[config.mk]
export PLATFORM = ihp-sg13g2
export DESIGN_NAME = pico_io_responder_flat
export DESIGN_NICKNAME = d
export VERILOG_FILES = /design/src/rtl/pico_io_responder_pkg.sv /design/src/rtl/pico_io_responder_if.sv /design/src/rtl/pico_io_responder_fifo.sv /design/src/rtl/pico_io_responder.sv /design/src/flat_wrapper.sv
export SDC_FILE = /design/constraint.sdc
export NUM_CORES = 1
export LEC_CHECK = 0
export ABC_CLOCK_PERIOD_IN_PS = 1200
export BUFFER_PORTS_ARGS = -buffer_cell sg13g2_buf_4
export CAP_MARGIN = 20
export CELL_PAD_IN_SITES_DETAIL_PLACEMENT = 0
export CELL_PAD_IN_SITES_GLOBAL_PLACEMENT = 1
export CORE_MARGIN = 24
export CORE_UTILIZATION = 47
export DETAILED_ROUTE_END_ITERATION = 10
export PLACE_DENSITY = 0.82
export SETUP_SLACK_MARGIN = 0.4
export SYNTH_ARGS = -nofsm -noshare
export SYNTH_HDL_FRONTEND = slang
export SYNTH_SLANG_ARGS = --single-unit
[constraint.sdc]
create_clock -name clk -period 1.2 [get_ports clk]
set_input_delay 0 -clock clk [delete_from_list [all_inputs] [get_ports clk]]
set_output_delay 0 -clock clk [all_outputs]
set_load 0.05 [all_outputs]
[src/rtl/pico_io_responder_pkg.sv]
// Shared constants for the PicoBlaze-style port I/O responder.
//   PORT_*        : port_id values decoded by the responder
//   STAT_*        : bit positions inside the status byte read at PORT_FIFO_STAT
//   pack_status() : builds the status byte {full, empty, overflow, count[4:0]}
package pico_io_pkg;

  localparam logic [7:0] PORT_FIFO_DATA = 8'h20;
  localparam logic [7:0] PORT_FIFO_STAT = 8'h21;
  localparam logic [7:0] PORT_MEM_ADDR  = 8'h30;
  localparam logic [7:0] PORT_MEM_DATA  = 8'h31;

  localparam int STAT_FULL_BIT  = 7;
  localparam int STAT_EMPTY_BIT = 6;
  localparam int STAT_OVF_BIT   = 5;
  localparam int STAT_CNT_W     = 5;

  function automatic logic [7:0] pack_status(input logic full, input logic empty,
                                             input logic ovf,
                                             input logic [STAT_CNT_W-1:0] cnt);
    logic [7:0] s;
    s                 = {3'b000, cnt};
    s[STAT_FULL_BIT]  = full;
    s[STAT_EMPTY_BIT] = empty;
    s[STAT_OVF_BIT]   = ovf;
    return s;
  endfunction

endpackage

[src/rtl/pico_io_responder_if.sv]
// Port I/O bus between the soft-core initiator and the responder.
//   pb_port_id      : port address driven by the core
//   pb_out_port     : write data driven by the core
//   pb_write_strobe : single-cycle write enable
//   pb_read_strobe  : read indication (reads have no side effects)
//   pb_in_port      : registered read data returned to the core
interface pico_io_responder_if;
  logic [7:0] pb_port_id;
  logic [7:0] pb_out_port;
  logic       pb_write_strobe;
  logic       pb_read_strobe;
  logic [7:0] pb_in_port;

  modport master (output pb_port_id, output pb_out_port, output pb_write_strobe,
                  output pb_read_strobe, input pb_in_port);
  modport slave  (input pb_port_id, input pb_out_port, input pb_write_strobe,
                  input pb_read_strobe, output pb_in_port);
endinterface

[src/rtl/pico_io_responder_fifo.sv]
// sync_fifo: 8-bit first-word-fall-through FIFO, depth 2**AW.
//   push/push_data : write request; accepted when not full or when popping
//   rd_ready       : consumer pop; takes effect only while rd_valid
//   rd_data        : head byte (undefined while empty)
//   rd_valid/empty/full/count : occupancy status
//   ovf_evt        : one-cycle pulse when a push is dropped
module sync_fifo #(
  parameter int AW = 4
) (
  input  logic          clk,
  input  logic          rst,
  input  logic          push,
  input  logic [7:0]    push_data,
  input  logic          rd_ready,
  output logic [7:0]    rd_data,
  output logic          rd_valid,
  output logic          empty,
  output logic          full,
  output logic [AW:0]   count,
  output logic          ovf_evt
);

  localparam int DEPTH = 1 << AW;
  localparam logic [AW:0] DEPTH_C = (AW+1)'(DEPTH);

  logic [AW-1:0] wr_ptr_q, wr_ptr_d, rd_ptr_q, rd_ptr_d;
  logic [AW:0]   count_q, count_d;
  logic [7:0]    mem_q [DEPTH];
  logic          pop_ok, push_ok;

  assign empty    = (count_q == '0);
  assign full     = (count_q == DEPTH_C);
  assign rd_valid = !empty;
  assign count    = count_q;
  assign rd_data  = mem_q[rd_ptr_q];

  // A pop frees the slot the same cycle, so a push into a full FIFO is legal then.
  assign pop_ok  = rd_ready && !empty;
  assign push_ok = push && (!full || pop_ok);
  assign ovf_evt = push && full && !pop_ok;

  always_comb begin
    wr_ptr_d = wr_ptr_q;
    rd_ptr_d = rd_ptr_q;
    count_d  = count_q;
    if (push_ok) wr_ptr_d = wr_ptr_q + 1'b1;
    if (pop_ok)  rd_ptr_d = rd_ptr_q + 1'b1;
    case ({push_ok, pop_ok})
      2'b10:   count_d = count_q + 1'b1;
      2'b01:   count_d = count_q - 1'b1;
      default: count_d = count_q;
    endcase
  end

  always_ff @(posedge clk or posedge rst) begin
    if (rst) begin
      wr_ptr_q <= '0;
      rd_ptr_q <= '0;
      count_q  <= '0;
    end else begin
      wr_ptr_q <= wr_ptr_d;
      rd_ptr_q <= rd_ptr_d;
      count_q  <= count_d;
    end
  end

  // Storage is not reset; only the pointers define what is valid.
  always_ff @(posedge clk) begin
    if (push_ok) mem_q[wr_ptr_q] <= push_data;
  end

endmodule

[src/rtl/pico_io_responder.sv]
// pico_io_responder: system-side responder for the PicoBlaze-style port bus.
//   clk, rst        : clock, asynchronous active-high reset
//   pb (slave)      : core port bus; 0x30 address latch, 0x31 Mem1 data,
//                     0x20 FIFO push, 0x21 FIFO status / overflow clear
//   ld_we/addr/data : Mem1 preload write port (wins over a same-address core write)
//   fifo_rd_*       : FWFT consumer side of the push FIFO
//   fifo_count      : FIFO occupancy
//   fifo_overflow   : sticky, set when a push was dropped
module pico_io_responder
  import pico_io_pkg::*;
#(
  parameter int MEM_AW  = 3,
  parameter int FIFO_AW = 4
) (
  input  logic               clk,
  input  logic               rst,
  pico_io_responder_if.slave pb,
  input  logic               ld_we,
  input  logic [MEM_AW-1:0]  ld_addr,
  input  logic [7:0]         ld_data,
  output logic [7:0]         fifo_rd_data,
  output logic               fifo_rd_valid,
  input  logic               fifo_rd_ready,
  output logic [FIFO_AW:0]   fifo_count,
  output logic               fifo_overflow
);

  localparam int MEM_DEPTH = 1 << MEM_AW;

  logic [MEM_AW-1:0] addr_q, addr_d;
  logic [7:0]        in_port_q, in_port_d;
  logic              ovf_q, ovf_d;
  logic [7:0]        mem_q [MEM_DEPTH];
  logic              core_mem_we, fifo_push, ovf_clr, ovf_evt;
  logic              fifo_full, fifo_empty;
  logic              unused_read_strobe;

  // Reads are side-effect free, so the read strobe carries no information here.
  assign unused_read_strobe = pb.pb_read_strobe;

  sync_fifo #(.AW(FIFO_AW)) u_fifo (
    .clk       (clk),
    .rst       (rst),
    .push      (fifo_push),
    .push_data (pb.pb_out_port),
    .rd_ready  (fifo_rd_ready),
    .rd_data   (fifo_rd_data),
    .rd_valid  (fifo_rd_valid),
    .empty     (fifo_empty),
    .full      (fifo_full),
    .count     (fifo_count),
    .ovf_evt   (ovf_evt)
  );

  always_comb begin
    addr_d      = addr_q;
    ovf_d       = ovf_q;
    core_mem_we = 1'b0;
    fifo_push   = 1'b0;
    ovf_clr     = 1'b0;
    if (pb.pb_write_strobe) begin
      case (pb.pb_port_id)
        PORT_MEM_ADDR:  addr_d      = pb.pb_out_port[MEM_AW-1:0];
        // The preload port owns the cell when both target the same address.
        PORT_MEM_DATA:  core_mem_we = !(ld_we && (ld_addr == addr_q));
        PORT_FIFO_DATA: fifo_push   = 1'b1;
        PORT_FIFO_STAT: ovf_clr     = 1'b1;
        default: ;
      endcase
    end
    // Set is evaluated last so a drop in the clearing cycle is not lost.
    if (ovf_clr) ovf_d = 1'b0;
    if (ovf_evt) ovf_d = 1'b1;

    case (pb.pb_port_id)
      PORT_MEM_DATA:  in_port_d = mem_q[addr_q];
      PORT_FIFO_STAT: in_port_d = pack_status(fifo_full, fifo_empty, ovf_q,
                                              STAT_CNT_W'(fifo_count));
      PORT_MEM_ADDR:  in_port_d = 8'(addr_q);
      default:        in_port_d = 8'h00;
    endcase
  end

  always_ff @(posedge clk or posedge rst) begin
    if (rst) begin
      addr_q    <= '0;
      in_port_q <= 8'h00;
      ovf_q     <= 1'b0;
    end else begin
      addr_q    <= addr_d;
      in_port_q <= in_port_d;
      ovf_q     <= ovf_d;
    end
  end

  // Mem1 contents survive reset.
  always_ff @(posedge clk) begin
    if (ld_we)       mem_q[ld_addr] <= ld_data;
    if (core_mem_we) mem_q[addr_q]  <= pb.pb_out_port;
  end

  assign pb.pb_in_port  = in_port_q;
  assign fifo_overflow  = ovf_q;

endmodule

[src/flat_wrapper.sv]
// flat-port wrapper written by rule: the top's interface ports become plain ports
module pico_io_responder_flat import pico_io_pkg::*;
#(
  parameter int MEM_AW  = 3,
  parameter int FIFO_AW = 4
)
  (clk, rst, ld_we, ld_addr, ld_data, fifo_rd_data, fifo_rd_valid, fifo_rd_ready, fifo_count, fifo_overflow, pb_pb_port_id, pb_pb_out_port, pb_pb_write_strobe, pb_pb_read_strobe, pb_pb_in_port);
  pico_io_responder_if pb_i ();
  input  logic clk;
  input  logic rst;
  input  logic ld_we;
  input  logic [MEM_AW-1:0] ld_addr;
  input  logic [7:0] ld_data;
  output logic [7:0] fifo_rd_data;
  output logic fifo_rd_valid;
  input  logic fifo_rd_ready;
  output logic [FIFO_AW:0] fifo_count;
  output logic fifo_overflow;
  input wire logic [$bits(pb_i.pb_port_id)-1:0] pb_pb_port_id;
  input wire logic [$bits(pb_i.pb_out_port)-1:0] pb_pb_out_port;
  input wire logic [$bits(pb_i.pb_write_strobe)-1:0] pb_pb_write_strobe;
  input wire logic [$bits(pb_i.pb_read_strobe)-1:0] pb_pb_read_strobe;
  output wire logic [$bits(pb_i.pb_in_port)-1:0] pb_pb_in_port;
  assign pb_i.pb_port_id = pb_pb_port_id;
  assign pb_i.pb_out_port = pb_pb_out_port;
  assign pb_i.pb_write_strobe = pb_pb_write_strobe;
  assign pb_i.pb_read_strobe = pb_pb_read_strobe;
  assign pb_pb_in_port = pb_i.pb_in_port;
  pico_io_responder #(.MEM_AW(MEM_AW), .FIFO_AW(FIFO_AW)) u_core (.clk(clk), .rst(rst), .pb(pb_i), .ld_we(ld_we), .ld_addr(ld_addr), .ld_data(ld_data), .fifo_rd_data(fifo_rd_data), .fifo_rd_valid(fifo_rd_valid), .fifo_rd_ready(fifo_rd_ready), .fifo_count(fifo_count), .fifo_overflow(fifo_overflow));
endmodule
==> results of run 1 <==
[stage by stage]
step	cell area [sq um]	hold WS, ns	util [%]	setup WS [ns]	TNS, ns
4_1_cts	25520	0.008906	60.43	-0.1513	-1.113
2_1_floorplan	22020	0.1723	-	-0.09288	-8.555
3_3_place_gp	22710	0.2202	53.77	-0.2141	-12.27
3_5_place_dp	22710	0.2235	53.77	-0.2077	-13.64
5_1_grt	26050	0.01150	61.70	-0.2298	-9.555
6_report	26050	0.03470	61.70	-0.1121	-0.7648
[sequential cells by signal, indices dropped and copies added (netlist names)]
name and flops:
u_core.addr_q 3, u_core.fifo_overflow 1, u_core.mem_q 64, u_core.pb.pb_in_port 8
u_core.u_fifo.count 5, u_core.u_fifo.mem_q 128, u_core.u_fifo.rd_ptr_q 4, u_core.u_fifo.wr_ptr_q 4
[layout make-up]
class,instances,area (sq um)
clock buffer,34,1433
clock inverter,1,5.443
fill,1990,16170
inverter,60,328.4
multi-input combinational,536,7947
sequential,217,10650
tie,192,1393
timing repair buffer,267,4298
[repair_timing]
item                       in CTS  in global routing
setup endpoints to repair     228                229
hold endpoints to repair       92                  0
setup buffers                  26                 15
hold buffers                   17                  0
pin swaps                      49                 32
gates cloned                    0                  0
gates resized for setup       113                 53
[critical path, stage by stage (launching register included)]
cell and delay [ns]:
dfrbpq_2 0.22, buf_8 0.11, buf_16 0.08, buf_8 0.07, mux4_1 0.21, mux4_1 0.22
buf_8 0.10
[placed cells by master, fill, tap and decap left out, types with 3 or more instances in the layout]
cell type / n
dfrbpq_1: 207
tiehi: 192
mux2_1: 136
buf_1: 83
buf_8: 78
o21ai_1: 77
a22oi_1: 68
inv_1: 60
buf_4: 55
buf_16: 44
mux4_1: 42
nand2_1: 37
buf_2: 24
dlygate4sd3_1: 17
nand3_1: 15
nor4_2: 13
xnor2_1: 12
nand2b_1: 12
nor2b_2: 11
nor2_1: 11
nor3_2: 11
dfrbpq_2: 10
or2_1: 9
a221oi_1: 9
a21o_1: 9
nor2_2: 8
a21oi_2: 8
a21oi_1: 7
nand4_1: 6
nand2_2: 6
nor3_1: 5
and4_1: 3
and2_2: 3
and2_1: 3
[where the power goes]
part	total, uW	switching (uW)	internal [uW]
Combinational	4400	1580	2820
Sequential	10800	284	10600
Clock	5840	2050	3800
[worst paths after layout]
kind	start	endpoint	slack [ns]	cells past startpoint
min	rst	u_core.u_fifo.count[1]	0.03	2
max	u_core.u_fifo.rd_ptr_q[0]	fifo_rd_data[5]	-0.11	6
min in group clk	fifo_rd_ready	u_core.u_fifo.rd_ptr_q[0]	0.06	4
max reg2reg	u_core.u_fifo.count[1]	u_core.u_fifo.mem_q[13][4]	-0.01	8
min reg2reg	u_core.mem_q[0][2]	u_core.mem_q[0][2]	0.30	2
max in group asynchronous	rst	u_core.u_fifo.wr_ptr_q[2]	0.87	3
[logic make-up (layout without fill, tap and decap cells)]
kind of cell / Yosys count / after routing / synth area share (%)
other: 1 / 192 / 0.03598
muxes: 178 / 178 / 20.16
and+or+nand+nor: 167 / 167 / 8.292
xor gates and xnor gates: 13 / 13 / 0.9354
DFF: 217 / 217 / 52.70
AOI/OAI and AO/OA: 178 / 178 / 9.008
buffers and inverters: 162 / 362 / 8.868
[layer usage]
metal | track usage, % | vias to the layer above | wire (microns)
Metal1 | - | 4092 | -
Metal2 | 18.75 | 3609 | 20020
Metal3 | 13.87 | 166 | 18900
Metal4 | 0.09990 | 2 | 1612
Metal5 | 0 | - | 0
==> impl_metrics.env, run 1 <==
export IMPL_setup_slack_ns=-0.1121
export IMPL_io_buffer_count=54
export IMPL_fin_nets=1340
export IMPL_diodes=0
export IMPL_yosysWarnings=1
export IMPL_critPathKind="reg -> out"
export IMPL_dp_cells=1214
export IMPL_max_freq_ghz=0.7622
export IMPL_insertion_delay_ns=0.30
export IMPL_synth_area_top_cells="dfrbpq_1, mux2_1, mux4_1"
export IMPL_drtIter0Drc=483
export IMPL_ctsRootBufferMaster="buf_8"
export IMPL_relSlewSlack_pct=86.98
export IMPL_violations="negative setup slack"
export IMPL_worst_slew_pin_slew_ns=0.3264
export IMPL_start_kind="register"
export IMPL_crit_fanout=7
export IMPL_syn_area_per_cell_sq_um=22.03
export IMPL_grt_ovfl_total=0
export IMPL_core_sq_um=42230
export IMPL_grt_max_degree=9
export IMPL_ys_flop_type="dfrbpq_1"
export IMPL_vias=7869
export IMPL_synth_top_area_share_pct=52.70
export IMPL_numCtsBuffers=33
export IMPL_grt_pass1_wl_microns=60700
export IMPL_cts_buffer_depth=3
export IMPL_ys_seq_area_share_pct=52.70
export IMPL_grt_total_usage_pct=8.063
export IMPL_grt_pass1_vias=8288
export IMPL_setup_viol_count_final=18
export IMPL_drc=0
export IMPL_first_pass_iters=5
export IMPL_die_x_microns=255.2
export IMPL_hp_class="in -> async"
export IMPL_fin_skew_ns=0.01204
export IMPL_viasPerCell=6.021
export IMPL_ir_worst_vdd_mv=12.06
export IMPL_setup_worst_path_end_class="output port"
export IMPL_rows=54
export IMPL_initial_core_util_pct=47.78
export IMPL_drive_above_1_share_pct=21.35
export IMPL_p_leak_uw=1.236
export IMPL_yosysTopAreaCell="dfrbpq_1"
export IMPL_gp_congestion=0.5159
export IMPL_p_per_area_nw_per_um2=809.5
export IMPL_cts_sinks=217
export IMPL_syn_instance_count=916
export IMPL_fin_crit_ns=1.312
export IMPL_outcome="finished, violations left"
export IMPL_slew_violations=0
export IMPL_max_cap_viol_count=0
export IMPL_cp_arrival_ns=1.31
export IMPL_rsz0062_at_grt="true"
export IMPL_die_area_sq_um=65120
export IMPL_area_growth_synth_to_final_pct=29.14
export IMPL_die_h_microns=255.2
export IMPL_finalHoldViolCount=0
export IMPL_cp_data_required_time_ns=1.20
export IMPL_taps=0
export IMPL_place_hpwl_microns=28950
export IMPL_cts_tree="done"
export IMPL_finalPower_uw=21090
export IMPL_drv_fanout=0
export IMPL_drt_wl_total_microns=40530
export IMPL_ios=56
export IMPL_wl_per_cell_microns=31.01
export IMPL_finalCritPeriodShare_pct=109.3
export IMPL_antenna_found_initial=0
export IMPL_ant_nets=0
export IMPL_synth_seq_cells=217
export IMPL_synthesis_area_sq_um=20180
export IMPL_path_clk_slew_ns=0.03
export IMPL_synth_most_common_cell="dfrbpq_1"
export IMPL_fin_cells=1307
export IMPL_cts_htree_levels=2
export IMPL_ys_types=38
export IMPL_yosys_top_cells_count="dfrbpq_1, mux2_1, o21ai_1"
Note: power is estimated with default switching activity, not from simulation.
==> run 2: changes to the inputs <==
--- a/config.mk
+++ b/config.mk
@@ -14,6 +14,7 @@
 export CORE_UTILIZATION = 47
 export DETAILED_ROUTE_END_ITERATION = 10
 export PLACE_DENSITY = 0.82
+export RECOVER_POWER = 100
 export SETUP_SLACK_MARGIN = 0.4
 export SYNTH_ARGS = -nofsm -noshare
 export SYNTH_HDL_FRONTEND = slang
==> run 2 against run 1 <==
Against the previous run:
- core utilization fell by 0.34 points
- worst setup slack got worse by 0.0054 ns
- flip-flop and latch count stayed put
- count of clock-buffer cells in the layout unchanged
- global-route usage unchanged
- the run still ends with negative setup slack unresolved
==> impl_metrics.env, run 2 (synthesized netlist as in run 1, its figures left out) <==
export IMPL_slew_violations=0
export IMPL_place_hpwl_microns=28950
export IMPL_viasPerCell=6.031
export IMPL_ir_worst_vdd_mv=12.04
export IMPL_finalCritPeriodShare_pct=109.8
export IMPL_grt_use_metal2_pct=18.75
export IMPL_fin_skew_ns=0.01299
export IMPL_numCtsBuffers=33
export IMPL_critPathKind="reg -> out"
export IMPL_path_clk_slew_ns=0.03
export IMPL_power_frac_comb_pct=20.7
export IMPL_hp_class="in -> reg"
export IMPL_first_pass_iters=4
export IMPL_worstSetupStartpoint="u_core.u_fifo.rd_ptr_q[0]"
export IMPL_die_area_sq_um=65120
export IMPL_gp_congestion=0.5159
export IMPL_p_seq_share_pct=51.6
export IMPL_violations="negative setup slack"
export IMPL_fin_crit_ns=1.317
export IMPL_fin_cells=1307
export IMPL_reg2regPathDepth=9
export IMPL_swShare_pct=18.53
export IMPL_dp_cells=1214
export IMPL_grt_max_degree=9
export IMPL_grt_busiest_layer="Metal2"
export IMPL_cp_arrival_ns=1.32
export IMPL_p_per_area_nw_per_um2=811.4
export IMPL_finalPower_uw=21030
export IMPL_setup_tns_ns=-7.434
export IMPL_start_kind="register"
export IMPL_rows=54
export IMPL_outcome="finished, violations left"
export IMPL_finalHoldViolCount=0
export IMPL_p_int_uw=17130
export IMPL_largest_register_ffs=128
export IMPL_wl_per_cell_microns=31.04
export IMPL_drt_wl_total_microns=40570
export IMPL_die_x_microns=255.2
export IMPL_area_growth_synth_to_final_pct=28.44
export IMPL_top_register="u_core.u_fifo.mem_q"
export IMPL_crit_fanout=7
export IMPL_r2r_start="u_core.u_fifo.count[0]"
export IMPL_relSlewSlack_pct=86.13
export IMPL_drive_above_1_share_pct=19.66
export IMPL_ant_nets=0
export IMPL_insertion_delay_ns=0.30
export IMPL_fillers=2008
export IMPL_grt_pass1_vias=8288
export IMPL_diodes=0
export IMPL_die_h_microns=255.2
export IMPL_ios=56
export IMPL_r2r_slack_ns=-0.11
export IMPL_vias=7882
export IMPL_drtIter0Drc=501
export IMPL_grt_pass1_wl_microns=60700
export IMPL_rsz0062_at_grt="true"
export IMPL_worst_slew_pin_slew_ns=0.3477
export IMPL_ctsRootBufferMaster="buf_8"
export IMPL_grt_ovfl_total=0
export IMPL_antenna_found_initial=0
export IMPL_cp_data_required_time_ns=1.20
export IMPL_grt_total_usage_pct=8.063
export IMPL_cts_buffer_depth=3
export IMPL_p_sw_uw=3897
export IMPL_p_leak_uw=1.238
export IMPL_final_common_cell="dfrbpq_1"
export IMPL_metal4_usage_pct=0.09990
export IMPL_layout_common_cells="dfrbpq_1, tiehi, mux2_1, buf_1, o21ai_1"
export IMPL_fin_nets=1340
export IMPL_cts_htree_levels=2
export IMPL_cts_tree="done"
export IMPL_max_freq_ghz=0.7590
export IMPL_drv_fanout=0
export IMPL_pwr_share_clk_pct=27.8
export IMPL_initial_core_util_pct=47.78
export IMPL_grt_use_metal3_pct=13.87
export IMPL_taps=0
export IMPL_max_cap_viol_count=0
export IMPL_setup_worst_path_end_class="output port"
export IMPL_setup_viol_count_final=158
export IMPL_cts_sinks=217
export IMPL_drc=0
export IMPL_core_sq_um=42230
export IMPL_r2r_end="u_core.u_fifo.count[2]"
export IMPL_setup_slack_ns=-0.1175
export IMPL_io_buffer_count=54
export IMPL_endpoint="fifo_rd_data[5]"
[run 2: cell types whose count changed in the layout (fill, tap and decap cells not counted), sizes merged]
cell / change
dlygate4sd2: +1
buf: -1
[run 2: power by group through the flow]
| stage | logic, uW | clock network (uW) | registers [uW] |
|---|---|---|---|
| 2_1_floorplan | 2990 | 0 | 10900 |
| 3_3_place_gp | 3500 | 0 | 10900 |
| 3_5_place_dp | 3530 | 0 | 10900 |
| 4_1_cts | 4070 | 5870 | 10800 |
| 5_1_grt | 4550 | 6130 | 10900 |
| 6_report | 4350 | 5840 | 10800 |
[run 2: per-stage QoR]
stage          utilization (%)  cell area [sq um]  hold WS, ns  setup WS, ns
2_1_floorplan                -              22020       0.1723      -0.09288
3_3_place_gp             53.77              22710       0.2202       -0.2141
3_5_place_dp             53.77              22710       0.2235       -0.2077
4_1_cts                  60.43              25520     0.008906       -0.1513
5_1_grt                  61.36              25910      0.05264       -0.2298
6_report                 61.36              25910      0.05823       -0.1175
[run 2: worst min path at each step]
stage	start	endpoint	cells past startpoint
global route	fifo_rd_ready	u_core.u_fifo.rd_ptr_q[0]	4
CTS	rst	u_core.u_fifo.count[4]	2
finish	fifo_rd_ready	u_core.u_fifo.rd_ptr_q[0]	4
floorplan	fifo_rd_ready	u_core.fifo_overflow	2
global placement	pb_pb_out_port[2]	u_core.u_fifo.mem_q[7][2]	2
detailed placement	pb_pb_out_port[2]	u_core.u_fifo.mem_q[7][2]	2
[run 2: area by class of cell]
type / count / area (sq um) / share of cell area, %
Sequential cell: 217 / 10640 / 41.07
Multi-Input combinational cell: 536 / 7931 / 30.60
Timing Repair Buffer: 267 / 4179 / 16.13
Clock buffer: 34 / 1433 / 5.531
Tie cell: 192 / 1393 / 5.377
Inverter: 60 / 328.4 / 1.267
Clock inverter: 1 / 5.443 / 0.02101
[run 2: worst max-delay path, cell delays in order, from the launching register on]
cell and delay, ns:
dfrbpq_2 0.22, buf_8 0.11, buf_16 0.08, buf_8 0.07, mux4_1 0.21, mux4_1 0.22
buf_8 0.10
[run 2: layer usage]
layer / vias up / routed length (microns)
Metal1: 4092 / -
Metal2: 3638 / 20550
Metal3: 152 / 18960
Metal5: - / 0
Metal4: 0 / 1057
[run 2: repair_timing]
item / CTS / global route
resized for setup: 113 / 53
hold buffers: 17 / 0
pin swaps: 49 / 32
endpoints found under the hold margin: 92 / 0
cloned: 0 / 0
endpoints found under the setup margin: 228 / 229
setup buffers: 26 / 15
==> run 3: changes to the inputs <==
--- a/config.mk
+++ b/config.mk
@@ -5,16 +5,16 @@
 export SDC_FILE = /design/constraint.sdc
 export NUM_CORES = 1
 export LEC_CHECK = 0
-export ABC_CLOCK_PERIOD_IN_PS = 1200
+export ABC_CLOCK_PERIOD_IN_PS = 1400
 export BUFFER_PORTS_ARGS = -buffer_cell sg13g2_buf_4
 export CAP_MARGIN = 20
 export CELL_PAD_IN_SITES_DETAIL_PLACEMENT = 0
 export CELL_PAD_IN_SITES_GLOBAL_PLACEMENT = 1
 export CORE_MARGIN = 24
-export CORE_UTILIZATION = 47
+export CORE_UTILIZATION = 52
 export DETAILED_ROUTE_END_ITERATION = 10
-export PLACE_DENSITY = 0.82
-export RECOVER_POWER = 100
+export PLACE_DENSITY = 0.85
+export RECOVER_POWER = 50
 export SETUP_SLACK_MARGIN = 0.4
 export SYNTH_ARGS = -nofsm -noshare
 export SYNTH_HDL_FRONTEND = slang
==> constraint.sdc (replaced) <==
create_clock -name clk -period 1.4 [get_ports clk]
set_input_delay 0 -clock clk [delete_from_list [all_inputs] [get_ports clk]]
set_output_delay 0 -clock clk [all_outputs]
set_load 0.05 [all_outputs]
==> run 3 against run 2 <==
Against the previous run:
- the run now ends clean
- worst hold slack worse by 0.0055 ns
- register-to-register slack better by 0.20 ns
- count of clock-buffer cells in the layout stayed put
- die area is 7.8% lower
- non-clock buffer count is 24 lower
==> impl_metrics.env, run 3 (synthesized netlist as in run 1, its figures left out) <==
export IMPL_swShare_pct=18.46
export IMPL_cts_buffer_depth=3
export IMPL_crit_fanout=4
export IMPL_ant_nets=0
export IMPL_slowest_stage="nor4_1"
export IMPL_p_per_area_nw_per_um2=697.5
export IMPL_p_sw_uw=3262
export IMPL_utilization_pct=66.76
export IMPL_cts_sinks=217
export IMPL_fin_nets=1316
export IMPL_gp_congestion=0.5328
export IMPL_viasPerCell=6.097
export IMPL_grt_total_usage_pct=8.164
export IMPL_die_area_sq_um=60010
export IMPL_p_int_uw=14400
export IMPL_power_frac_comb_pct=19.2
export IMPL_die_h_microns=245.0
export IMPL_cp_common_cell="buf_8"
export IMPL_core_sq_um=37940
export IMPL_io_buffer_count=54
export IMPL_insertion_delay_ns=0.30
export IMPL_drv_fanout=0
export IMPL_grt_max_degree=9
export IMPL_top_register="u_core.u_fifo.mem_q"
export IMPL_cts_htree_levels=2
export IMPL_initial_core_util_pct=53.18
export IMPL_wl_metal3_microns=18260
export IMPL_cp_top_family="simple AND/OR/NAND/NOR gates"
export IMPL_grt_pass1_vias=8105
export IMPL_critPathBufInv=4
export IMPL_route_metal4_wl_microns=1082
export IMPL_fin_skew_ns=0.01118
export IMPL_finalCritPeriodShare_pct=93.37
export IMPL_finalHoldViolCount=0
export IMPL_drc=0
export IMPL_cts_tree="done"
export IMPL_max_freq_ghz=0.7650
export IMPL_setup_viol_count_final=0
export IMPL_grt_pass1_wl_microns=58000
export IMPL_drive_above_1_share_pct=17.54
export IMPL_drtIter0Drc=405
export IMPL_p_seq_share_pct=52.5
export IMPL_layout_common_cells="dfrbpq_1, tiehi, mux2_1, buf_1, o21ai_1"
export IMPL_finalPower_uw=17670
export IMPL_rows=51
export IMPL_ctsRootBufferMaster="buf_8"
export IMPL_rsz0062_at_grt="true"
export IMPL_slowest_delay_ns=0.21
export IMPL_p_leak_uw=0.9931
export IMPL_metal2_length_microns=19260
export IMPL_critPathKind="reg -> reg"
export IMPL_relSlewSlack_pct=79.27
export IMPL_wl_per_cell_microns=30.11
export IMPL_ir_worst_vdd_mv=10.53
export IMPL_outcome="completed"
export IMPL_pwr_share_clk_pct=28.4
export IMPL_largest_register_ffs=128
export IMPL_first_pass_iters=7
export IMPL_cp_data_required_time_ns=1.58
export IMPL_setup_worst_path_end_class="register"
export IMPL_worst_slew_pin_slew_ns=0.5198
export IMPL_fin_crit_ns=1.307
export IMPL_slew_violations=0
export IMPL_r2r_slack_ns=0.09
export IMPL_cp_arrival_ns=1.48
export IMPL_antenna_found_initial=0
export IMPL_final_common_cell="dfrbpq_1"
export IMPL_drt_wl_total_microns=38630
export IMPL_path_cells="nor4_1 -> buf_1 -> buf_2 -> buf_8 -> nand2b_1 -> buf_8 -> and3_2 -> a21oi_2 -> xnor2_1"
export IMPL_ios=56
export IMPL_place_hpwl_microns=27640
export IMPL_vias=7822
export IMPL_die_x_microns=245.0
export IMPL_grt_ovfl_total=0
export IMPL_diodes=0
export IMPL_start_kind="register"
export IMPL_numCtsBuffers=33
export IMPL_hp_class="in -> reg"
export IMPL_area_growth_synth_to_final_pct=25.54
export IMPL_path_clk_slew_ns=0.03
export IMPL_max_cap_viol_count=0
export IMPL_taps=0
## run 3: changes by cell type in the layout (fill, tap and decap cells not counted), sizes merged
cell	before	now
dlygate4sd3	17	18
buf	283	258
## run 3: metal layers
metal | GRT usage [%] | vias up | share of wire (%)
Metal5 | 0 | - | 0.062
Metal4 | 0.07081 | 6 | 2.8
Metal3 | 14.06 | 167 | 47
Metal2 | 19.00 | 3598 | 50
Metal1 | - | 4051 | -
## run 3: final timing paths
check / depth (start not counted) / to / start
min: 4 / u_core.u_fifo.rd_ptr_q[0] / fifo_rd_ready
min reg2reg: 2 / u_core.mem_q[1][0] / u_core.mem_q[1][0]
max reg2reg: 9 / u_core.u_fifo.count[2] / u_core.u_fifo.count[3]
max in group asynchronous: 3 / u_core.addr_q[0] / rst
max: 9 / u_core.u_fifo.count[2] / u_core.u_fifo.count[3]
min in group asynchronous: 2 / u_core.pb.pb_in_port[1] / rst
## run 3: final cells by class
| type | count | area [sq um] |
|---|---|---|
| Fill cell | 1695 | 12610 |
| Sequential cell | 217 | 10650 |
| Multi-Input combinational cell | 536 | 7891 |
| Timing Repair Buffer | 243 | 3631 |
| Clock buffer | 34 | 1433 |
| Tie cell | 192 | 1393 |
| Inverter | 60 | 328.4 |
| Clock inverter | 1 | 5.443 |
## run 3: power by group through the flow
stage	logic (uW)	registers, uW	clock network (uW)
4_1_cts	3230	9270	5040
5_1_grt	3560	9310	5260
3_5_place_dp	2830	9340	0
2_1_floorplan	2420	9320	0
3_3_place_gp	2800	9330	0
6_report	3380	9270	5010
## run 3: worst min-delay path, cell delays in order
cell and delay (ns):
buf_4 0.06, buf_1 0.15, nand2_2 0.05, xnor2_1 0.05
## run 3: repair_timing
| action | 4_1_cts | 5_1_grt |
|---|---|---|
| gates resized for setup | 131 | 45 |
| setup buffers | 36 | 17 |
| pin swaps | 50 | 33 |
| hold buffers | 17 | 1 |
| endpoints found under the setup margin | 216 | 221 |
| hold endpoints to repair | 84 | 1 |
## run 3: stage by stage
step           hold WS [ns]  area (sq um)  setup slack [ns]  TNS [ns]  cells
2_1_floorplan        0.1723         21760            0.1054         0   1107
3_3_place_gp         0.2063         22100           0.04361         0   1177
6_report            0.05274         25330           0.09282         0   1283
4_1_cts           0.0004888         24970           0.07445         0   1265
3_5_place_dp         0.2086         22100          -0.01446  -0.05634   1177
5_1_grt             0.03500         25330          -0.01528  -0.02574   1283
